===== config.mk =====
export PLATFORM = asap7
export DESIGN_NAME = sd_credit_tx
export DESIGN_NICKNAME = d
export VERILOG_FILES = /design/src/rtl/sd_credit_tx.sv
export SDC_FILE = /design/constraint.sdc
export NUM_CORES = 1
export LEC_CHECK = 0
export CAP_MARGIN = 40
export CORE_MARGIN = 0.75
export CORE_UTILIZATION = 45
export CORNER = WC
export DETAILED_ROUTE_END_ITERATION = 10
export DONT_BUFFER_PORTS = 1
export GPL_TIMING_DRIVEN = 0
export PLACE_DENSITY = 0.63
export SETUP_SLACK_MARGIN = 30.0
export SYNTH_ARGS = -nofsm -noshare
export SYNTH_HDL_FRONTEND = slang
export SYNTH_SLANG_ARGS = --single-unit

===== constraint.sdc =====
# times in ps, capacitances in fF
create_clock -name clk -period 360 [get_ports clk]
set_clock_uncertainty 20 [all_clocks]
set_input_delay 36 -clock clk [delete_from_list [all_inputs] [get_ports clk]]
set_output_delay 36 -clock clk [all_outputs]
set_load 10 [all_outputs]

===== src/rtl/sd_credit_tx.sv =====
// Transmit side of a credit-based link. Accepts an srdy/drdy stream and forwards each
// word on a registered valid/data channel, spending one credit per word.
module sd_credit_tx #(
    parameter int width   = 8,
    parameter int credits = 4,
    localparam int cw     = $clog2(credits + 1)
) (
    input  logic             clk,
    input  logic             reset,
    input  logic             c_srdy,
    output logic             c_drdy,
    input  logic [width-1:0] c_data,
    output logic             p_vld,
    output logic [width-1:0] p_data,
    input  logic             p_credit,
    output logic [cw-1:0]    credit_cnt,
    output logic             credit_err
);

    localparam logic [cw-1:0] CREDIT_MAX = cw'(credits);
    localparam logic [cw-1:0] CREDIT_ONE = cw'(1);

    logic [cw-1:0]    cnt_reg, cnt_next;
    logic             drdy_reg, drdy_next;
    logic             vld_reg;
    logic [width-1:0] data_reg;
    logic             err_reg, err_next;
    logic             send;

    // drdy_reg is nonzero-count registered, so a send can never underflow the counter.
    assign send = c_srdy & drdy_reg;

    always_comb begin
        cnt_next = cnt_reg;
        err_next = err_reg;
        unique case ({send, p_credit})
            2'b10: cnt_next = cnt_reg - CREDIT_ONE;
            2'b01: begin
                // A credit beyond the receiver's depth is a protocol error; keep the count sane.
                if (cnt_reg == CREDIT_MAX) begin
                    err_next = 1'b1;
                end else begin
                    cnt_next = cnt_reg + CREDIT_ONE;
                end
            end
            default: cnt_next = cnt_reg;
        endcase
        drdy_next = (cnt_next != '0);
    end

    always_ff @(posedge clk or negedge reset) begin
        if (!reset) begin
            cnt_reg  <= CREDIT_MAX;
            drdy_reg <= 1'b1;
            vld_reg  <= 1'b0;
            data_reg <= '0;
            err_reg  <= 1'b0;
        end else begin
            cnt_reg  <= cnt_next;
            drdy_reg <= drdy_next;
            vld_reg  <= send;
            err_reg  <= err_next;
            if (send) begin
                data_reg <= c_data;
            end
        end
    end

    assign c_drdy     = drdy_reg;
    assign p_vld      = vld_reg;
    assign p_data     = data_reg;
    assign credit_cnt = cnt_reg;
    assign credit_err = err_reg;

endmodule


Word level (Yosys, flattened, before mapping)
Index checks and enable logic that the tools add are counted.
Word-level totals
  register bits: 14
  bits in latches: 0
  RAM bits: 0
  ROM bits: 0
  output and inout bits: 14
  memories: 0
Operators by class
  add/sub/neg operators: 2
  multipliers: 0
  div/mod/pow operators: 0
  $lt $le $gt $ge: 0
  equality and inequality tests: 3
  shift operators: 0
  muxes and demuxes: 2
  bitwise operators: 1
  reductions and logical operators: 2
Operator list (number)
  $pmux W3 S2: 1
  $add A3 B1 Y3 const B: 1
  $eq A3 B3 Y1 const B: 1
  $mux W3: 1
  $reduce_bool A3 Y1: 1
  $sub A3 B1 Y3 const B: 1
  $eq A2 B1 Y1 const B: 1
  $eq A2 B2 Y1 const B: 1
  $reduce_and A2 Y1: 1
  $and A1 B1 Y1: 1

Longest topological paths before layout
Gate-level depths: netlist of run 1.
  word-level depth: 4
  gate-level depth with buffers: 5

Worst setup path before layout of run 1
OpenSTA, ideal clock, no wires.
  path kind: reg-to-reg
  start: reg cnt_reg[1] (netlist: credit_cnt[1])
  end: reg cnt_reg[0] (netlist: credit_cnt[0])
  data arrival time: 311.9 ps
  required time: 304.1 ps
  slack: -7.8 ps
  stages on the path, launching flop included: 4
  path buffers: 0
  period minus slack after synthesis: 367.8 ps
  cell sequence: DFFASRHQNx1 INVx1 OA21x2 AO221x1
On the way
  longest elaborated chain between the ends: 3
RTL lines
  from (decl): line 23  | logic [cw-1:0] cnt_reg, cnt_next;
  from (signal assigned): line 59  | cnt_reg <= cnt_next;
  $eq A3 B3 Y1: line 40  | if (cnt_reg == CREDIT_MAX) begin
  $mux W3: line 40
  $pmux W3 S2: line 36  | unique case ({send, p_credit})
  via cnt_next[0]: line 23
The timed path passes the listed nets, and every way through them passes these cells.
A chain may end at the register's enable or synchronous reset.

Final worst setup path of run 1
  start: reg drdy_reg (netlist: c_drdy)
  end: reg cnt_reg[2] (netlist: credit_cnt[2])
On the way
  longest elaborated chain between the ends: 3
RTL lines
  from (decl): line 24  | logic drdy_reg, drdy_next;
  from (signal assigned): line 60  | drdy_reg <= drdy_next;
  $and A1 B1 Y1 (*): line 31  | assign send = c_srdy & drdy_reg;
  $eq A2 B1 Y1 or $eq A2 B2 Y1 (tied branches): line 36
  $pmux W3 S2 (*): line 36
  via cnt_next[2]: line 23
Mark *: on every way through the listed nets, which the timed path passes. The rest lies on a longest branch.

==> results.md, run 1 <==
- # setup viols final: 0
- signed area change from the synthesized netlist to the final layout: 47.1%
- static power due to leakage: 154 nW
- std cell rows: 17
- placer's final routability congestion estimate: 0.475
- NetSw: 0.000116 W
- height of the chip: 6.29 um
- peak supply drop: 5330 uV
- global router's overall resource usage: 5.96%
- Reg power frac: 28.1%
- combinational group share of total power: 60.9%
- TritonCTS clock tree: built
- Fmax achieved: 2.90 GHz
- Clock Tree Buf Depth: 2
- starting density of the core: 47.3%
- count of final hold-check violations: 0
- clk root buf: BUFx2
- Worst setup startpoint: c_drdy
- final wirelength: 206 um
- prevailing post-synth register cell: DFFASRHQNx1
- M2 wire length: 77 um
- dominant combinational cell family by area after synthesis: simple AND/OR/NAND/NOR gates
- Mapped Cells: 70
- first-pass GRT wire length: 316 um
- WL/cell: 1.34 um
- Worst setup SP type: register
- number of global-route vias before repair: 792
- run status: finished, final reports clean
- final design instance area without fill: 15.2 sq um
- shortest clock period the worst path allows after layout: 345 ps
- peak fanout along the critical path: 4
- sequential share of the synthesized area: 51.5%
- number of I/O pins: 26
- final count of pins violating max slew: 0
- crit end category: register
- DRC: 0
- actual transition at the worst max-transition pin: 169 ps
- type of the worst min-delay path: in2async
- number of synthesized register bits: 14
- Antenna Violating Nets Remaining: 0
- Initial DRC Count: 15
- cell area power density: 15300 mW/mm^2
- adder-cell share of the synthesized area: 0%
- Sw Ratio: 49.7%
- xor and xnor area share after synthesis: 3.25%
- pin count of the biggest net entering global routing: 15
- fraction of the mapped netlist area in compound gates: 14.6%
- per-cell via count in the routed design: 5.40
- share of layout cells above drive strength 1: 47.5%
- NumNets Final: 133
- async set or reset register ratio after synthesis: 100%
- overflow left after global routing: 0
- Port-buffer cells: 0
- clock share of power: 11.0%
- TritonCTS Buffers: 3
- number of H-tree branching levels: 1
- overall die width: 6.29 um
- data required time of the critical path: 375 ps
- wire length on M4: 18 um
- Avg Cell Area, Syn: 0.147 sq um
- Distinct cells, synth: 26
- Register-to-Register Setup Slack: 15 ps
- internal power: 0.000117 W
- Core Area: 21.8 sq um
- Syn. warnings: 1
- detailed placer's ending HPWL: 127 um
- terminus of the critical flop-to-flop path: credit_cnt[2]
- clock tree sinks: 14
- die outline area: 39.5 sq um
- via count: 831
- worst setup path class: reg2reg
- RR Startpoint: c_drdy
- post-layout total power: 0.000232 W
- data arrival at the endpoint of the critical path: 360 ps
- simple-gate portion of the synthesized area: 18.1%
- wire length on M3: 99 um
- number of max-cap violations: 0
- Antenna Cells: 0
- smallest hold slack: 0.130 ps
- tightest slew margin relative to the limit: 47.2%
- Syn Std Cell Area: 10.3 sq um
- setup repair after global routing missed its margin: true
- clock-pin transition on the worst setup and hold timing paths: 41 ps
- depth of the worst register-to-register path: 5
- crit path to: credit_cnt[2]
- final worst-path cycle share: 95.7%
- length of the first detailed-routing pass in iterations: 2
- later-pin clock latency in the skew report: 62 ps
- Area after DPL: 12.0 sq um
worst min-delay path by stage:
stage           from             to  slack, ps  depth (start not counted)
2_1_floorplan  reset         c_drdy        -27                          0
3_3_place_gp   reset  credit_cnt[2]        -26                          0
3_5_place_dp   reset  credit_cnt[2]        -26                          0
4_1_cts        reset      p_data[1]          2                          3
5_1_grt        reset      p_data[1]       -0.3                          3
6_report       reset      p_data[1]        0.1                          3
layout by cell type (no fill, tap or decap), drive strengths merged:
cell type / netlist / routed
OR4: 2 / 2
XNOR2: 2 / 2
DFFASRHQN: 14 / 14
NOR2: 1 / 1
INV: 17 / 18
NAND2: 2 / 2
OR3: 2 / 2
OA21: 4 / 4
OA211: 1 / 1
AND2: 2 / 2
AO22: 1 / 1
OR5: 1 / 1
AND3: 8 / 8
AO21: 8 / 8
BUF: 2 / 38
TIEHI: 1 / 14
AO221: 1 / 1
NOR3: 1 / 1
timing repair:
action,in CTS,in global routing
setup buffers,3,9
pin swaps,1,7
hold endpoints to repair,24,1
gates resized for setup,1,4
hold buffers,19,1
gates cloned,0,1
setup endpoints to repair,4,6
flip-flops by register name (all words and copies together) (netlist names):
| register | flops |
|---|---|
| p_data | 8 |
| credit_cnt | 3 |
| c_drdy | 1 |
| credit_err | 1 |
| p_vld | 1 |
worst max-delay path: stages, from the launching register on:
cell         delay, ps
DFFASRHQNx1         94
BUFx3               44
BUFx6f              30
OA21x2              42
AO22x2              42
XNOR2x2             43
cell usage after synthesis (2+ instances only):
cell / instances / area (sq um)
OR4x1: 2 / 0.204
AND2x2: 2 / 0.175
DFFASRHQNx1: 14 / 5.31
AO21x1: 8 / 0.700
AND3x1: 7 / 0.612
OR3x1: 2 / 0.175
INVx1: 13 / 0.569
OA21x2: 4 / 0.408
area by class of cell:
cell class              count  area, sq um
plain buffers               2        0.408
clock buffers               4        0.394
well taps                  34        0.991
repair inverters            1       0.0875
flip-flops and latches     14         5.31
tie cells                  14        0.612
inverters                  17        0.948
multi-input cells          36         3.83
repair buffers             32         2.58
fillers                   120         6.65
power by group through the flow:
stage	combinational (W)	clock, W	sequential, W
2_1_floorplan	0.000110	0	0.0000676
3_3_place_gp	0.000115	0	0.0000686
3_5_place_dp	0.000115	0	0.0000688
4_1_cts	0.000125	0.0000258	0.0000671
5_1_grt	0.000146	0.0000272	0.0000662
6_report	0.000142	0.0000256	0.0000652
layer usage:
layer	GRT usage (%)	vias up	share of wire, %
M4	1.87	18	8.7
M6	0	0	0
M1	-	311	-
M5	2.69	0	5.3
M2	12.3	447	37
M7	0	-	0
M3	12.2	55	48
through the flow:
step / instances / setup slack (ps) / setup TNS (ps) / utilization, %
CTS: 143 / 4.33 / 0 / 64.7
global placement: 117 / -8.02 / -10.5 / 55.1
floorplan: 83 / 12.4 / 0 / -
finish: 154 / 15.4 / 0 / 69.5
detailed placement: 117 / -7.72 / -8.32 / 55.1
global route: 154 / 9.49 / 0 / 69.5
logic make-up after synthesis:
family | after synthesis
buffers and inverters | 19
flip-flops | 14
other | 1
AO/OA/AOI/OAI | 15
AND/OR/NAND/NOR | 19
XOR/XNOR | 2
Note: power is estimated with default switching activity, not from simulation.
==> inputs of run 2 (changes only) <==
--- a/config.mk
+++ b/config.mk
@@ -12,6 +12,7 @@
 export DETAILED_ROUTE_END_ITERATION = 10
 export DONT_BUFFER_PORTS = 1
 export GPL_TIMING_DRIVEN = 0
+export MAX_ROUTING_LAYER = M5
 export PLACE_DENSITY = 0.63
 export SETUP_SLACK_MARGIN = 30.0
 export SYNTH_ARGS = -nofsm -noshare
==> run 2 against run 1 <==
The run now ends with negative hold slack unresolved. Via count decreased by 0.24%. Sequential share of layout area unchanged. Cell area is the same. Largest power group unchanged.
==> results.md, run 2 (same netlist as run 1, synthesis figures left out) <==
- # setup viols final: 0
- DRC: 0
- clk root buf: BUFx2
- wire length on M4: 18 um
- peak supply drop: 5330 uV
- terminus of the critical flop-to-flop path: credit_cnt[2]
- final worst-path cycle share: 95.6%
- TritonCTS Buffers: 3
- Core Area: 21.8 sq um
- global router's overall resource usage: 7.76%
- per-cell via count in the routed design: 5.38
- Fmax achieved: 2.91 GHz
- signed area change from the synthesized netlist to the final layout: 47.1%
- final count of pins violating max slew: 0
- Register-to-Register Setup Slack: 16 ps
- worst stage delay on the critical path: 94 ps
- setup slack after placement: -7.80 ps
- clock-pin transition on the worst setup and hold timing paths: 41 ps
- peak fanout along the critical path: 4
- TritonCTS clock tree: built
- length of the first detailed-routing pass in iterations: 2
- data arrival at the endpoint of the critical path: 360 ps
- M2 wire length: 76 um
- pin count of the biggest net entering global routing: 15
- Antenna Violating Nets Remaining: 0
- type of the worst min-delay path: in2async
- starting density of the core: 47.3%
- setup repair after global routing missed its margin: true
- overall die width: 6.29 um
- later-pin clock latency in the skew report: 63 ps
- run status: finished, violations left
- most frequent cells in the layout: 30 x BUFx2, 14 x DFFASRHQNx1, 14 x TIEHIx1
- Worst setup startpoint: c_drdy
- Initial DRC Count: 12
- placer's final routability congestion estimate: 0.499
- height of the chip: 6.29 um
- number of global-route vias before repair: 787
- Port-buffer cells: 0
- Largest delay share family, worst path: flip-flops
- number of I/O pins: 26
- first-pass GRT wire length: 317 um
- depth of the worst register-to-register path: 5
- number of H-tree branching levels: 1
- data required time of the critical path: 376 ps
- failing checks: negative hold slack
- series of cell instances along the critical path: BUFx3 > BUFx6f > OA21x2 > AO22x2 > XNOR2x2
- tightest slew margin relative to the limit: 47.6%
- Layout Utilization: 69.5%
- clock tree sinks: 14
- cell area power density: 15300 mW/mm^2
- die outline area: 39.5 sq um
- worst setup path class: reg2reg
- std cell rows: 17
- CP max stage cell: DFFASRHQNx1
- WL/cell: 1.33 um
- max FFs per register: 8
- smallest hold slack: -0.396 ps
- Worst setup SP type: register
- count of final hold-check violations: 3
- via count: 829
- crit end category: register
- Critical Path Stages: 5
- NumNets Final: 133
- Antenna Cells: 0
- share of layout cells above drive strength 1: 47.5%
- wire length on M3: 96 um
- final wirelength: 205 um
- actual transition at the worst max-transition pin: 168 ps
- RR Startpoint: c_drdy
- post-layout worst setup margin: 15.9 ps
- static power due to leakage: 154 nW
- Clock Tree Buf Depth: 2
- shortest clock period the worst path allows after layout: 344 ps
- overflow left after global routing: 0
- number of max-cap violations: 0
- most common cell after layout, fill and taps aside: BUFx2
- Buf+Inv Stages, Crit Path: 2
- detailed placer's ending HPWL: 127 um
==> run 2: worst min-delay path: stages <==
cell,delay [ps]
BUFx2,19
BUFx2,23
BUFx2,55
==> run 2: routing by layer <==
metal / up-vias / global-route usage (%) / part of all wire (%)
M3: 62 / 11.9 / 47
M7: - / - / 0
M5: 0 / 3.12 / 6.3
M2: 438 / 12.5 / 37
M1: 311 / - / -
M6: 0 / - / 0
M4: 18 / 1.56 / 8.8
==> run 2: how the worst max path moves through the flow <==
stage / slack, ps / endpoint
2_1_floorplan: 12 / c_drdy
3_3_place_gp: -8 / c_drdy
3_5_place_dp: -8 / c_drdy
4_1_cts: 4 / credit_cnt[1]
5_1_grt: 9 / credit_cnt[2]
6_report: 16 / credit_cnt[2]
==> run 2: through the flow <==
| step | TNS [ps] | hold slack, ps | power [W] | instance area, sq um | instances |
|---|---|---|---|---|---|
| 2_1_floorplan | 0 | -26.8 | 0.000177 | 11.0 | 83 |
| 3_3_place_gp | -10.6 | -25.8 | 0.000183 | 12.0 | 117 |
| 3_5_place_dp | -8.45 | -26.0 | 0.000184 | 12.0 | 117 |
| 4_1_cts | 0 | 1.89 | 0.000218 | 14.1 | 143 |
| 5_1_grt | 0 | -0.587 | 0.000240 | 15.2 | 154 |
| 6_report | 0 | -0.396 | 0.000232 | 15.2 | 154 |
==> run 2: power breakdown <==
part / leakage (nW) / total (W) / internal [W] / switching, W
combinational: 113 / 0.000141 / 0.0000463 / 0.0000950
clock: 6.13 / 0.0000256 / 0.0000139 / 0.0000117
sequential: 35.1 / 0.0000651 / 0.0000564 / 0.00000863
total: 154 / 0.000232 / 0.000117 / 0.000115
==> run 2: repair_timing <==
item	4_1_cts	5_1_grt
pin swaps	1	7
endpoints found under the setup margin	4	6
hold endpoints to repair	24	1
gates resized for setup	1	4
hold buffers	19	1
cloned	0	1
setup buffers	3	9
==> run 2: layout make-up <==
cell class | count | area (sq um)
timing repair buffer | 32 | 2.58
timing repair inverter | 1 | 0.0875
tie | 14 | 0.612
buffer | 2 | 0.408
inverter | 17 | 0.948
sequential | 14 | 5.31
tap | 34 | 0.991
fill | 120 | 6.65
clock buffer | 4 | 0.394
multi-input combinational | 36 | 3.83
==> inputs of run 3 (changes only) <==
--- a/config.mk
+++ b/config.mk
@@ -14,7 +14,7 @@
 export GPL_TIMING_DRIVEN = 0
 export MAX_ROUTING_LAYER = M5
 export PLACE_DENSITY = 0.63
-export SETUP_SLACK_MARGIN = 30.0
+export SETUP_SLACK_MARGIN = 2.0
 export SYNTH_ARGS = -nofsm -noshare
 export SYNTH_HDL_FRONTEND = slang
 export SYNTH_SLANG_ARGS = --single-unit
==> run 3 against run 2 <==
The run now ends clean. Final cell count is 5.8% lower. First-iteration DRC count is 8.3% lower. Power shrank 6.4%. Clock-buffer cell count did not move. Via count shrank 9.4%. Critical path type unchanged. Clock power is essentially flat. Sequential power is 2% higher. Worst hold slack improved by 1.0 ps. Routed wire length decreased by 7.8%. Flip-flop and latch count unchanged.
==> results.md, run 3 (same netlist as run 1, synthesis figures left out) <==
- pin count of the biggest net entering global routing: 15
- placer's final routability congestion estimate: 0.490
- clock-pin transition on the worst setup and hold timing paths: 40 ps
- number of max-cap violations: 0
- TritonCTS clock tree: built
- length of the first detailed-routing pass in iterations: 2
- Worst setup startpoint: c_drdy
- crit end category: register
- overall die width: 6.29 um
- detailed placer's ending HPWL: 138 um
- number of H-tree branching levels: 1
- post-layout total power: 0.000217 W
- Fmax achieved: 2.84 GHz
- via count: 751
- final count of pins violating max slew: 0
- data required time of the critical path: 380 ps
- number of I/O pins: 26
- Worst setup SP type: register
- number of global-route vias before repair: 771
- starting density of the core: 47.3%
- FILL cells: 115
- signed area change from the synthesized netlist to the final layout: 37.3%
- Area after DPL: 11.9 sq um
- shortest clock period the worst path allows after layout: 352 ps
- wire length on M4: 10 um
- worst setup path class: reg2reg
- combinational group share of total power: 57.6%
- clock share of power: 11.7%
- NetSw: 0.000110 W
- Core Area: 21.8 sq um
- most frequent cells in the layout: 26 x BUFx2, 14 x DFFASRHQNx1, 14 x TIEHIx1
- Initial DRC Count: 11
- Antenna Cells: 0
- type of the worst min-delay path: in2async
- count of final hold-check violations: 0
- clock tree sinks: 14
- Reg power frac: 30.7%
- clk root buf: BUFx2
- peak fanout along the critical path: 5
- FF/Latch Area: 5.31 sq um
- global router's overall resource usage: 8.16%
- M2 wire length: 72 um
- NumNets Final: 124
- peak supply drop: 6550 uV
- terminus of the critical flop-to-flop path: credit_cnt[2]
- die outline area: 39.5 sq um
- DRC: 0
- most common cell after layout, fill and taps aside: BUFx2
- Antenna Violating Nets Remaining: 0
- per-cell via count in the routed design: 5.18
- TritonCTS Buffers: 3
- final design instance area without fill: 14.2 sq um
- tightest slew margin relative to the limit: 48.0%
- final worst-path cycle share: 97.9%
- actual transition at the worst max-transition pin: 166 ps
- overflow left after global routing: 0
- internal power: 0.000107 W
- Register-to-Register Setup Slack: 8 ps
- Port-buffer cells: 0
- data arrival at the endpoint of the critical path: 372 ps
- height of the chip: 6.29 um
- smallest hold slack: 0.627 ps
- max FFs per register: 8
- first-pass GRT wire length: 322 um
- std cell rows: 17
- share of layout cells above drive strength 1: 41.4%
- run status: finished, final reports clean
- # setup viols final: 0
- RR Startpoint: c_drdy
- cell area power density: 15300 mW/mm^2
- Sw Ratio: 50.9%
- setup repair after global routing missed its margin: false
- WL/cell: 1.30 um
- total area of multi-input combinational cells: 3.82 sq um
- wire length on M3: 91 um
- Clock Tree Buf Depth: 2
- sum of negative setup slack: 0 ps
- Layout Utilization: 64.9%
- later-pin clock latency in the skew report: 62 ps
- static power due to leakage: 130 nW
- depth of the worst register-to-register path: 4
- final wirelength: 189 um
==> run 3: cell count changes in the layout (fill, tap and decap cells not counted), sizes merged <==
cell,change
BUF,-8
INV,-1
==> run 3: power by group through the flow <==
stage | Clock, W | Sequential (W) | Combinational [W]
global route | 0.0000273 | 0.0000677 | 0.000129
finish | 0.0000254 | 0.0000667 | 0.000125
detailed placement | 0 | 0.0000688 | 0.000114
global placement | 0 | 0.0000682 | 0.000114
CTS | 0.0000258 | 0.0000668 | 0.000125
floorplan | 0 | 0.0000673 | 0.000109
==> run 3: cell type report <==
class | instances | share of cell area (%)
Sequential cell | 14 | 37.5
Tap cell | 34 | 7.00
Buffer | 2 | 2.47
Multi-Input combinational cell | 36 | 27.0
Inverter | 17 | 6.49
Clock buffer | 4 | 2.78
Tie cell | 14 | 4.33
Timing Repair Buffer | 24 | 12.5
==> run 3: metal layers <==
layer  vias up  part of all wire [%]  global-route usage (%)
M1         293                     -                       -
M2         397                    38                    12.1
M3          41                    48                    13.4
M4          20                   5.3                    2.08
M5           0                   7.4                    2.91
M6           0                     0                       -
M7           -                     0                       -
==> run 3: timing repair <==
action                                 CTS  global route
setup endpoints to repair                3             1
endpoints found under the hold margin   25             1
setup buffers                            1             0
hold buffers                            22             1
gates resized for setup                  0             1
==> run 3: worst max path at each step <==
stage | endpoint | slack (ps)
global route | credit_cnt[2] | 4
detailed placement | credit_cnt[1] | -11
floorplan | credit_cnt[1] | 4
finish | credit_cnt[2] | 8
global placement | credit_cnt[1] | -11
CTS | credit_cnt[1] | 5
==> run 3: stage by stage <==
stage | setup slack [ps] | cells
6_report | 7.52 | 145
5_1_grt | 4.27 | 145
4_1_cts | 5.43 | 144
3_5_place_dp | -10.9 | 117
3_3_place_gp | -10.9 | 117
2_1_floorplan | 4.19 | 83
==> run 3: worst max-delay path: stages, from the launching register on <==
cell,delay [ps]
DFFASRHQNx1,124
BUFx3,49
OA21x2,47
AO22x1,45
XNOR2x2,44
